==> src/rtl/rng_seed_sequencer.sv <==
// Seed-index sequencer: walks a writable seed table and offers one seed every
// DIV+1 cycles to the RNG core over a valid/ready handshake.
module rng_seed_sequencer #(
    parameter int NUM_SEEDS = 4,
    parameter int SEL_W     = 2,
    parameter int SEED_W    = 16,
    parameter int DIV       = 4
) (
    input  logic              clk_i,
    input  logic              rst_i,
    input  logic              start_i,
    input  logic              stop_i,
    input  logic              one_shot_i,
    input  logic [1:0]        mode_i,
    input  logic              wr_en_i,
    input  logic [SEL_W-1:0]  wr_addr_i,
    input  logic [SEED_W-1:0] wr_data_i,
    output logic [SEED_W-1:0] seed_o,
    output logic              seed_valid_o,
    input  logic              seed_ready_i,
    output logic [SEL_W-1:0]  seed_sel_o,
    output logic              busy_o
);

    typedef enum logic [1:0] {S_IDLE, S_RUN, S_WAIT} state_e;

    localparam logic [SEL_W:0]   NUM_W    = (SEL_W+1)'(NUM_SEEDS);
    localparam logic [SEL_W-1:0] MAX_SEL  = SEL_W'(NUM_SEEDS - 1);
    localparam logic [15:0]      CNT_LAST = 16'(DIV - 1);
    localparam int               LW       = (SEL_W < 8) ? SEL_W : 8;

    state_e              state_q, state_d;
    logic [15:0]         cnt_q, cnt_d;
    logic [SEED_W-1:0]   seed_q, seed_d;
    logic                valid_q, valid_d;
    logic [SEL_W-1:0]    sel_q, sel_d;
    logic                stop_pend_q, stop_pend_d;
    logic                one_shot_q, one_shot_d;
    logic [7:0]          lfsr_q, lfsr_d;
    logic [SEED_W-1:0]   table_q [NUM_SEEDS];
    logic [SEED_W-1:0]   table_d [NUM_SEEDS];
    logic [SEL_W-1:0]    lfsr_raw, lfsr_idx, next_sel;

    always_ff @(posedge clk_i or negedge rst_i) begin
        if (!rst_i) begin
            state_q     <= S_IDLE;
            cnt_q       <= '0;
            seed_q      <= '0;
            valid_q     <= 1'b0;
            sel_q       <= '0;
            stop_pend_q <= 1'b0;
            one_shot_q  <= 1'b0;
            lfsr_q      <= 8'hA5;
            for (int k = 0; k < NUM_SEEDS; k++) table_q[k] <= SEED_W'(k + 1);
        end else begin
            state_q     <= state_d;
            cnt_q       <= cnt_d;
            seed_q      <= seed_d;
            valid_q     <= valid_d;
            sel_q       <= sel_d;
            stop_pend_q <= stop_pend_d;
            one_shot_q  <= one_shot_d;
            lfsr_q      <= lfsr_d;
            table_q     <= table_d;
        end
    end

    // Free-running scrambler; its low bits folded into range give the LFSR-mode index.
    always_comb begin
        lfsr_d   = {lfsr_q[6:0], lfsr_q[7] ^ lfsr_q[5] ^ lfsr_q[4] ^ lfsr_q[3]};
        lfsr_raw = SEL_W'(lfsr_q[LW-1:0]);
        lfsr_idx = ({1'b0, lfsr_raw} >= NUM_W) ? lfsr_raw - NUM_W[SEL_W-1:0] : lfsr_raw;
        case (mode_i)
            2'b00:   next_sel = (sel_q == MAX_SEL) ? '0 : sel_q + 1'b1;
            2'b01:   next_sel = (sel_q == '0) ? MAX_SEL : sel_q - 1'b1;
            2'b10:   next_sel = lfsr_idx;
            default: next_sel = sel_q;
        endcase
    end

    always_comb begin
        table_d = table_q;
        if (wr_en_i && ({1'b0, wr_addr_i} < NUM_W)) table_d[wr_addr_i] = wr_data_i;
    end

    // Handshake: once seed_valid_o rises, seed_o is frozen until a cycle with
    // seed_valid_o && seed_ready_i; only that cycle transfers a seed.
    always_comb begin
        state_d     = state_q;
        cnt_d       = cnt_q;
        seed_d      = seed_q;
        valid_d     = valid_q;
        sel_d       = sel_q;
        stop_pend_d = stop_pend_q;
        one_shot_d  = one_shot_q;
        case (state_q)
            S_IDLE: begin
                if (start_i) begin
                    one_shot_d = one_shot_i;
                    cnt_d      = '0;
                    state_d    = S_RUN;
                end
            end
            S_RUN: begin
                cnt_d = cnt_q + 16'd1;
                if (stop_i) begin
                    state_d = S_IDLE;
                end else if (cnt_q == CNT_LAST) begin
                    seed_d  = table_q[sel_q];
                    valid_d = 1'b1;
                    state_d = S_WAIT;
                end
            end
            S_WAIT: begin
                if (valid_q && seed_ready_i) begin
                    valid_d = 1'b0;
                    sel_d   = next_sel;
                    if (stop_pend_q || one_shot_q || stop_i) begin
                        stop_pend_d = 1'b0;
                        state_d     = S_IDLE;
                    end else begin
                        cnt_d   = '0;
                        state_d = S_RUN;
                    end
                end else if (stop_i) begin
                    stop_pend_d = 1'b1;
                end
            end
            default: state_d = S_IDLE;
        endcase
    end

    assign seed_o       = seed_q;
    assign seed_valid_o = valid_q;
    assign seed_sel_o   = sel_q;
    assign busy_o       = (state_q != S_IDLE);

endmodule

==> config.mk <==
export PLATFORM = asap7
export DESIGN_NAME = rng_seed_sequencer
export DESIGN_NICKNAME = d
export VERILOG_FILES = /design/src/rtl/rng_seed_sequencer.sv
export SDC_FILE = /design/constraint.sdc
export NUM_CORES = 1
export LEC_CHECK = 0
export BUFFER_PORTS_ARGS = -buffer_cell BUFx4_ASAP7_75t_R
export CAP_MARGIN = 15
export CORE_ASPECT_RATIO = 1.25
export CORE_MARGIN = 1
export CORE_UTILIZATION = 55
export CORNER = WC
export DETAILED_ROUTE_END_ITERATION = 8
export PLACE_DENSITY = 0.77
export REMOVE_ABC_BUFFERS = 1
export SLEW_MARGIN = 10
export SYNTH_ARGS = -nofsm -noshare
export SYNTH_HDL_FRONTEND = slang
export SYNTH_SLANG_ARGS = --single-unit
==> constraint.sdc <==
# times in ps, capacitances in fF
create_clock -name clk_i -period 900 [get_ports clk_i]
set_clock_uncertainty 20 [all_clocks]
set_input_delay 180 -clock clk_i [delete_from_list [all_inputs] [get_ports clk_i]]
set_output_delay 180 -clock clk_i [all_outputs]
set_load 5 [all_outputs]
Yosys cells after proc, flatten, opt, wreduce, memory -nomap -nowiden
Cells that the tools add are included.
Storage, ports and cells
  logic and storage cells: 82
  bits of input ports: 27
  bits in registers: 111
  output and inout port bits: 20
Cells by class
  reductions and logical operators: 19
  bitwise logic cells: 6
  equal/unequal tests: 13
  add/subtract/negate cells: 3
  order comparisons: 3
  multiplexer cells: 26
Operators with widths (count)
  $mux 16: 6
  $bwmux 64: 1
  $pmux 16 s3: 1
  $bmux 16 s2: 1
  $demux 16 s2: 1
  $add 16x1->16 const B: 1
  $eq 16x2->1 const B: 1
  $mux 2: 6
  $pmux 2 s3: 2
  $reduce_and 3->1: 4
  $ne 2x2->1 const B: 5
  $reduce_and 4->1: 2
  $mux 1: 7
  $eq 2x2->1 const B: 3
  $ge 3x3->1 const B: 2
  $logic_not 2->1: 3
  $not 2->3: 2
  $reduce_bool 2->1: 3
  $reduce_bool 3->1: 2
  $eq 2x1->1 const B: 2
  $lt 3x1->1 const B: 1
  $ne 3x3->1 const B: 1
  $xor 1x1->1: 3
  $add 2x1->2 const B: 1
  other kinds (7): 9

Depth between registers and ports, before layout
Gate-level depths: netlist of run 1.
  word-level depth: 6
  depth in mapped cells: 7
  gate-level depth less buffers: 5

Least setup slack after synthesis of run 1
Ideal clock, no wire load.
  path type: input to register
  start point: in stop_i
  end point: reg cnt_q[14]
  slack: 404.1 ps
  library setup time: 35.0 ps
  stages on the path: 5
  arrival time: 440.9 ps
  required time: 845.0 ps
  path through: OR4x2 -> AOI22x1 -> BUFx4f -> AO31x2 -> AND3x2
On the way
  longest elaborated chain between the ends: 3
RTL lines
  from (decl): line 12  | input logic stop_i,
  $logic_or 1x1->1: line 118  | if (stop_pend_q || one_shot_q || stop_i) begin
  $ne 2x2->1 (no line)
  $reduce_and 4->1 (no line)
  to (signal assigned): line 57  | cnt_q <= cnt_d;
  to (decl): line 33  | logic [15:0] cnt_q, cnt_d;
Every way passes these cells.
A chain may end at the register's enable or synchronous reset.

Final worst setup path of run 1
  start point: reg sel_q[1] (netlist: seed_sel_o[1])
  end point: out seed_sel_o[1]
RTL lines
  from (decl): line 36  | logic [SEL_W-1:0] sel_q, sel_d;
  from (signal assigned): line 60  | sel_q <= sel_d;
  to (decl): line 21  | output logic [SEL_W-1:0] seed_sel_o,
No word-level cell between the ends.

==> flow_summary_export.csv, run 1 <==
group,metric,value,unit
status,status,"finished, final reports clean",
clock_network,insertion_delay,99,ps
clock_network,cts_setup_buffers,0,
route,wirelength,1440,um
route,ant_nets,0,
final_layout,diodes,0,
floorplanning,dieArea,200,um^2
min_path,hp-start,"lfsr_q[2]",
worst_setup_path,criticalPathCategory,"register to output pin",
synthesis,ys_types,37,
synthesis,ys_ff_latch,111,
placed_design,place_ws,303,ps
route,wl_per_cell,1.81,um
worst_setup_path,required,700,ps
placed_design,routabilityCongestion,0.536,
sta,setup_tns,0,ps
floorplanning,die_h,15.6,um
synthesis,synthCells,548,
min_path,hp-class,"register to register",
worst_setup_path,worstReg2RegStart,"state_q[0]",
final_layout,area_growth,15.0,%
worst_setup_path,r2r_end,"cnt_q[10]",
floorplanning,core_region_area,143,um^2
final_layout,nets,720,
clock_network,cts_buffers,9,
sta,hold_viol,0,
global_route,grt_use_total,0.0907,
synthesis,async_flop_share,1.00,
power,ir_worst_vdd,2320,uV
worst_setup_path,reg2reg_depth,5,
global_route,grt_pass1_vias,5121,
worst_setup_path,cp-end-kind,"output pin",
placed_design,port_buffers,46,
route,drc,0,
sta,rsz0062_at_grt,"no",
route,vias,5405,
route,avgViaCountPerCell,6.79,
synthesis,avgSynthCellArea,0.148,um^2
clock_network,cts.hold.buffers_added,0,
power,p_total,0.330,mW
global_route,grt_max_degree,70,
global_route,grt_pass1_wl,2380,um
worst_setup_path,worst_ep_arrival_time,404,ps
clock_network,cts_htree_levels,3,
sta,finalMaxSlewViolations,0,
synthesis,synth_area,80.8,um^2
clock_network,clock_tree.root_cell,"BUFx4",
sta,max_freq,1660,MHz
power,powerDensity,3550,nW/um^2
floorplanning,num_rows,49,
route,drt_iter0_drc,124,
final_layout,drive_above_1_share,0.234,
sta,worst_pin_slew,238,ps
worst_setup_path,start_kind,"register",
job,maxCapViolations,0,
synthesis,yosysWarnings,1,
floorplanning,initial_utilization,0.566,
power,p_leak,854,nW
sta,fin_ws,296,ps
min_path,hold_path_depth,1,
worst_setup_path,rrSetupSlack,363,ps
synthesis,synth_seq_area_share,0.520,
worst_setup_path,path_max_fanout,35,
clock_network,clock_sinks,111,
floorplanning,die_width,12.8,um
synthesis,synthFlopType,"DFFASRHQNx1",
sta,maxSlewHeadroom,0.255,
route,firstDrtPassIters,3,
sta,finalSetupViolations,0,
clock_network,clk_pin_slew,47,ps
placed_design,post-dp-hpwl,950,um
floorplanning,ios,47,
clock_network,cts_tree,"done",
sta,finalCritPeriodShare,0.671,
global_route,overflow,0,
clock_network,ctsResizeCount,0,
clock_network,cts_buffer_depth,2,
sta,period_minus_slack,604,ps
min_path,hold_end,"lfsr_q[3]",
[where the power goes]
group / switching (mW) / total (mW) / internal [mW] / leakage, nW
clock: 0.0366 / 0.0566 / 0.0200 / 25.1
combinational: 0.0699 / 0.127 / 0.0570 / 574
sequential: 0.0196 / 0.146 / 0.126 / 255
[cells by family after synthesis]
family / synth area share
AO/OA/AOI/OAI: 0.205
XOR/XNOR: 0.00595
buffers and inverters: 0.0566
flip-flops: 0.520
other: 0.000541
AND/OR/NAND/NOR: 0.211
[layout by cell type (no fill, tap or decap), types with 3 or more instances in the layout]
cell type	synthesis	final
BUFx4	0	54
OA211x2	20	20
BUFx2	24	9
AND4x1	7	7
OR3x1	12	12
NAND2x1	14	14
INVx3	0	3
OA21x2	10	10
NOR2x1	76	76
OAI21x1	3	3
AND5x1	4	4
AO21x1	105	105
OR4x1	5	5
TIEHIx1	1	111
INVx1	46	45
DFFASRHQNx1	111	111
AOI21x1	18	18
OR2x2	18	18
AND2x2	33	33
AND3x1	14	14
[worst max-delay path, stage by stage (launching register included)]
cell         delay (ps)
DFFASRHQNx1         109
INVx2               102
BUFx4                91
[how the worst max path moves through the flow]
stage	from	end	slack, ps
5_1_grt	seed_sel_o[1]	seed_sel_o[1]	278
2_1_floorplan	seed_sel_o[1]	seed_o[14]	239
3_5_place_dp	stop_i	cnt_q[10]	303
6_report	seed_sel_o[1]	seed_sel_o[1]	296
4_1_cts	seed_sel_o[1]	seed_sel_o[1]	294
3_3_place_gp	stop_i	cnt_q[10]	308
[state kept, by name, indices dropped and copies added, names as in the netlist]
signal and count:
seed_sel_o 2, seed_valid_o 1, seed_o 16, one_shot_q 1, state_q 2, cnt_q 16
lfsr_q 8, table_q 64, stop_pend_q 1
[cells in the mapped netlist, drive strengths merged, types with 7 or more instances]
cell type    n  area share
BUF         31       0.031
OR2         18       0.019
OR3         12       0.013
AND3        15       0.016
DFFASRHQN  111        0.52
OA211       20       0.029
AND2        33       0.036
AO21       106        0.11
NOR2        76       0.082
INV         47       0.026
NAND2       14       0.015
AOI21       18       0.026
OA21        10       0.013
OR4          7      0.0092
AND4         7      0.0088
[cell type report]
cell class	instances	area, um^2
fill	760	49.9
sequential	111	42.1
multi-input combinational	358	34.1
timing repair buffer	55	5.41
tie	111	4.86
tap	98	2.86
inverter	47	2.08
clock buffer	11	1.17
clock inverter	5	0.394
[through the flow]
stage,util,area [um^2],hold WS [ps],std cells
after floorplan,-,83.1,47.2,627
after global routing,0.651,93.0,44.8,796
after CTS,0.651,93.0,41.9,796
final,0.651,93.0,42.2,796
after detailed placement,0.640,91.4,50.4,780
after global placement,0.640,91.4,48.2,780
[metal layers]
| metal | vias up | track usage | wire length [um] |
|---|---|---|---|
| M1 | 2018 | - | - |
| M2 | 3060 | 0.200 | 505 |
| M3 | 287 | 0.195 | 769 |
| M4 | 40 | 0.0164 | 121 |
| M5 | 0 | 0.0307 | 46 |
| M6 | 0 | 0 | 0 |
| M7 | - | 0 | 0 |
Note: power is estimated with default switching activity, not from simulation.
==> run 2, diff against run 1 <==
- clock period: 900 -> 610 ps (I/O delays scaled with it)
==> run 2 against run 1 <==
  * Clock power increased by 50%
  * Via count hardly changed
  * Critical path depth is 3 higher
  * Critical path type is now register to register
  * Setup slack worse by 230 ps
  * Flip-flop and latch count unchanged
  * Power rose by 48%
  * Sequential power rose by 47%
==> flow_summary_export.csv, run 2 (synthesis results as in run 1) <==
group,metric,value,unit
worst_setup_path,worstReg2RegStart,"state_q[0]",
worst_setup_path,rrSetupSlack,65,ps
worst_setup_path,required,663,ps
final_layout,regMostFlops,"table_q",
sta,finalSetupViolations,0,
placed_design,port_buffers,46,
route,vias,5400,
final_layout,area_growth,15.9,%
clock_network,cts_buffer_depth,2,
placed_design,place_ws,70.4,ps
clock_network,clk_pin_slew,49,ps
worst_setup_path,r2r_end,"cnt_q[10]",
placed_design,routabilityCongestion,0.538,
sta,period_minus_slack,545,ps
worst_setup_path,start_kind,"register",
global_route,grt_use_total,0.0931,
sta,holdWs,21.1,ps
sta,rsz0062_at_grt,"no",
floorplanning,die_width,12.8,um
clock_network,cts_buffers,9,
sta,setup_tns,0,ps
route,avgViaCountPerCell,6.77,
status,status,"finished, final reports clean",
worst_setup_path,reg2reg_depth,5,
route,firstDrtPassIters,4,
final_layout,nets,722,
floorplanning,die_h,15.6,um
sta,maxSlewHeadroom,0.167,
floorplanning,dieArea,200,um^2
job,maxCapViolations,0,
final_layout,largest_reg_flops,64,
min_path,hp-class,"input port to async pin",
route,wirelength,1470,um
floorplanning,num_rows,49,
clock_network,cts_setup_buffers,0,
clock_network,clock_sinks,111,
power,powerDensity,5220,nW/um^2
clock_network,cts_tree,"done",
worst_setup_path,path_max_fanout,18,
route,wl_per_cell,1.84,um
sta,finalCritPeriodShare,0.894,
worst_setup_path,cp-end-kind,"register",
final_layout,drive_above_1_share,0.236,
final_layout,diodes,0,
global_route,grt_max_degree,73,
sta,fin_ws,64.6,ps
sta,finalMaxSlewViolations,0,
placed_design,post-dp-hpwl,969,um
power,p_leak,864,nW
global_route,grt_pass1_wl,2420,um
worst_setup_path,worst_ep_arrival_time,599,ps
global_route,grt_pass1_vias,5087,
clock_network,insertion_delay,100,ps
floorplanning,initial_utilization,0.566,
sta,max_freq,1830,MHz
clock_network,cts_htree_levels,3,
floorplanning,ios,47,
global_route,overflow,0,
clock_network,cts.hold.buffers_added,0,
route,ant_nets,0,
floorplanning,core_region_area,143,um^2
clock_network,clock_tree.root_cell,"BUFx4",
route,drt_iter0_drc,168,
final_layout,layout_common_cells,"111 x DFFASRHQNx1, 111 x TIEHIx1, 105 x AO21x1, 76 x NOR2x1, 54 x BUFx4",
sta,hold_viol,0,
sta,worst_pin_slew,267,ps
worst_setup_path,criticalPathCategory,"register to register",
clock_network,ctsResizeCount,0,
route,drc,0,
power,ir_worst_vdd,3750,uV
==> run 2: final cells by class <==
class,instances,area (um^2)
Inverter,47,2.08
Clock buffer,9,0.919
Tie cell,111,4.86
Sequential cell,111,42.1
Multi-Input combinational cell,358,34.1
Tap cell,98,2.86
Timing Repair Buffer,57,5.70
Clock inverter,7,1.08
Fill cell,772,49.2
==> run 2: worst max-delay path by stage <==
stage                             start          to  slack [ps]  cells past startpoint
after CTS                    state_q[0]   cnt_q[10]          71                      5
after global routing         state_q[0]   cnt_q[10]          51                      5
after global placement           stop_i   cnt_q[10]          76                      5
final                        state_q[0]   cnt_q[10]          65                      5
after floorplan           seed_sel_o[1]  seed_o[14]         -51                      5
after detailed placement         stop_i   cnt_q[10]          70                      5
==> run 2: routing by layer <==
metal,GRT usage,part of all wire,up-vias,wire (um)
M1,-,-,2022,-
M2,0.213,0.36,3017,523
M3,0.193,0.51,319,756
M4,0.0170,0.096,42,141
M5,0.0329,0.032,0,47
M6,0,0,0,0
M7,0,0,-,0
==> run 2: per-stage QoR <==
stage	cells	area, um^2	power, mW	util
final	798	93.7	0.489	0.656
after global routing	798	93.7	0.508	0.656
after CTS	798	93.7	0.491	0.656
after detailed placement	782	91.7	0.409	0.642
after global placement	782	91.7	0.406	0.642
after floorplan	627	83.1	0.354	-
==> run 2: power breakdown <==
group	switching [mW]	internal, mW	leakage, nW
logic	0.104	0.0842	584
registers	0.0293	0.186	255
clock network	0.0584	0.0266	25.7
==> run 2: worst max-delay path: stages, from the launching register on <==
cell and delay [ps]:
DFFASRHQNx1 132, INVx2 35, OR4x2 84, AOI22x1 118, AND5x1 93, OA21x2 34
==> run 3, diff against run 2 <==
- CELL_PAD_IN_SITES_DETAIL_PLACEMENT: default -> 0
- CELL_PAD_IN_SITES_GLOBAL_PLACEMENT: default -> 1
- CORE_UTILIZATION: 55 -> 49
- PLACE_DENSITY: 0.77 -> 0.82
==> run 3 against run 2 <==
  * Combinational power barely moved
  * Global-route usage fell by 0.66 points
  * Sequential power barely moved
  * Cell count rose by 0.88%
  * Non-clock buffer count rose by 1
  * Critical path depth fell by 3
  * Register-to-register slack improved by 23 ps
  * Power rose by 3.0%
  * Worst hold slack improved by 8.2 ps
  * First-iteration DRC count fell by 37%
==> flow_summary_export.csv, run 3 (synthesis results as in run 1) <==
group,metric,value,unit
status,status,"finished, final reports clean",
clock_network,cts.hold.buffers_added,0,
floorplanning,core_region_area,161,um^2
global_route,grt_max_degree,75,
worst_setup_path,path_max_fanout,35,
placed_design,routabilityCongestion,0.531,
worst_setup_path,worst_ep_arrival_time,400,ps
worst_setup_path,reg2reg_depth,5,
sta,rsz0062_at_grt,"no",
floorplanning,num_rows,52,
final_layout,drive_above_1_share,0.237,
worst_setup_path,required,468,ps
floorplanning,ios,47,
route,firstDrtPassIters,3,
power,powerDensity,5370,nW/um^2
worst_setup_path,criticalPathCategory,"register to output pin",
sta,finalSetupViolations,0,
final_layout,final_util,0.584,
route,wirelength,1500,um
power,power_frac_comb,0.377,
route,avgViaCountPerCell,6.66,
sta,holdWs,29.2,ps
power,ir_worst_vdd,1500,uV
clock_network,clock_sinks,111,
clock_network,cts_buffers,9,
placed_design,post_dp_cell_area,91.9,um^2
worst_setup_path,r2r_end,"cnt_q[10]",
power,switchingPower,0.188,mW
floorplanning,die_h,16.4,um
global_route,grt_pass1_wl,2450,um
sta,hold_viol,0,
global_route,overflow,0,
route,drt_iter0_drc,106,
final_layout,fin_area,93.9,um^2
placed_design,post-dp-hpwl,959,um
clock_network,ctsResizeCount,0,
clock_network,cts_tree,"done",
final_layout,largest_reg_flops,64,
final_layout,layout_common_cells,"111 x DFFASRHQNx1, 111 x TIEHIx1, 105 x AO21x1, 76 x NOR2x1, 54 x BUFx4",
sta,finalCritPeriodShare,0.888,
power,p_total,0.504,mW
final_layout,instances_no_fill,805,
clock_network,cts_buffer_depth,2,
worst_setup_path,rrSetupSlack,88,ps
final_layout,nets,723,
floorplanning,die_width,13.5,um
clock_network,insertion_delay,98,ps
clock_network,clk_pin_slew,47,ps
power,p_sw_frac,0.373,
clock_network,cts_htree_levels,3,
worst_setup_path,cp-end-kind,"output pin",
clock_network,clock_tree.root_cell,"BUFx4",
clock_network,cts_setup_buffers,0,
final_layout,seq_area,42.1,um^2
floorplanning,dieArea,221,um^2
final_layout,n_fill_cell,875,
sta,max_freq,1850,MHz
sta,finalMaxSlewViolations,0,
power,p_clk_frac,0.196,
final_layout,diodes,0,
power,p_leak,873,nW
placed_design,dp.cells,789,
sta,maxSlewHeadroom,0.243,
power,internal_power,0.315,mW
power,seqPwrFrac,0.427,
min_path,hp-class,"input port to async pin",
worst_setup_path,worstReg2RegStart,"state_q[0]",
global_route,grt_use_total,0.0864,
route,wl_per_cell,1.86,um
job,maxCapViolations,0,
worst_setup_path,start_kind,"register",
sta,worst_pin_slew,242,ps
global_route,grt_pass1_vias,5145,
route,ant_nets,0,
sta,period_minus_slack,542,ps
final_layout,regMostFlops,"table_q",
route,vias,5365,
route,drc,0,
placed_design,port_buffers,46,
floorplanning,initial_utilization,0.503,
final_layout,area_growth,16.1,%
final_layout,multi_input_area,34.1,um^2
-- run 3: cell count changes in the layout (fill, tap and decap cells not counted), sizes merged --
cell / before / now
BUF: 66 / 72
INV: 52 / 49
CKINVDC: 2 / 0
-- run 3: worst max-delay path, cell delays in order (launching register included) --
cell and delay, ps:
DFFASRHQNx1 109, INVx2 103, BUFx4 90
-- run 3: worst max-delay path by stage --
stage | to | slack [ps] | start | depth (start not counted)
2_1_floorplan | seed_o[14] | -51 | seed_sel_o[1] | 5
3_3_place_gp | cnt_q[10] | 92 | stop_i | 5
5_1_grt | seed_sel_o[1] | 46 | seed_sel_o[1] | 2
6_report | seed_sel_o[1] | 68 | seed_sel_o[1] | 2
3_5_place_dp | cnt_q[10] | 88 | stop_i | 5
4_1_cts | seed_sel_o[1] | 61 | seed_sel_o[1] | 2
-- run 3: per-layer routing --
layer	vias up	wire, um	global-route usage
M1	2024	-	-
M2	3047	564	0.191
M3	257	790	0.187
M4	37	105	0.0200
M5	0	38	0.0224
M6	0	0	0
M7	-	0	0
-- run 3: cell type report --
| cell class | count | share of cell area |
|---|---|---|
| timing repair buffer | 58 | 0.0606 |
| clock inverter | 2 | 0.00233 |
| tie | 111 | 0.0517 |
| inverter | 47 | 0.0222 |
| clock buffer | 14 | 0.0189 |
| tap | 104 | 0.0323 |
| multi-input combinational | 358 | 0.364 |
| sequential | 111 | 0.448 |
-- run 3: power by group through the flow --
stage               clock (mW)  sequential (mW)  combinational (mW)
floorplan                    0            0.219               0.136
global placement             0            0.218               0.188
detailed placement           0            0.219               0.191
CTS                      0.100            0.215               0.191
global route             0.105            0.218               0.200
finish                  0.0989            0.215               0.190
-- run 3: through the flow --
step / worst slack [ps] / setup TNS [ps]
after global routing: 45.8 / 0
after CTS: 60.9 / 0
after floorplan: -50.7 / -752
final: 68.0 / 0
after global placement: 92.3 / 0
after detailed placement: 88.0 / 0
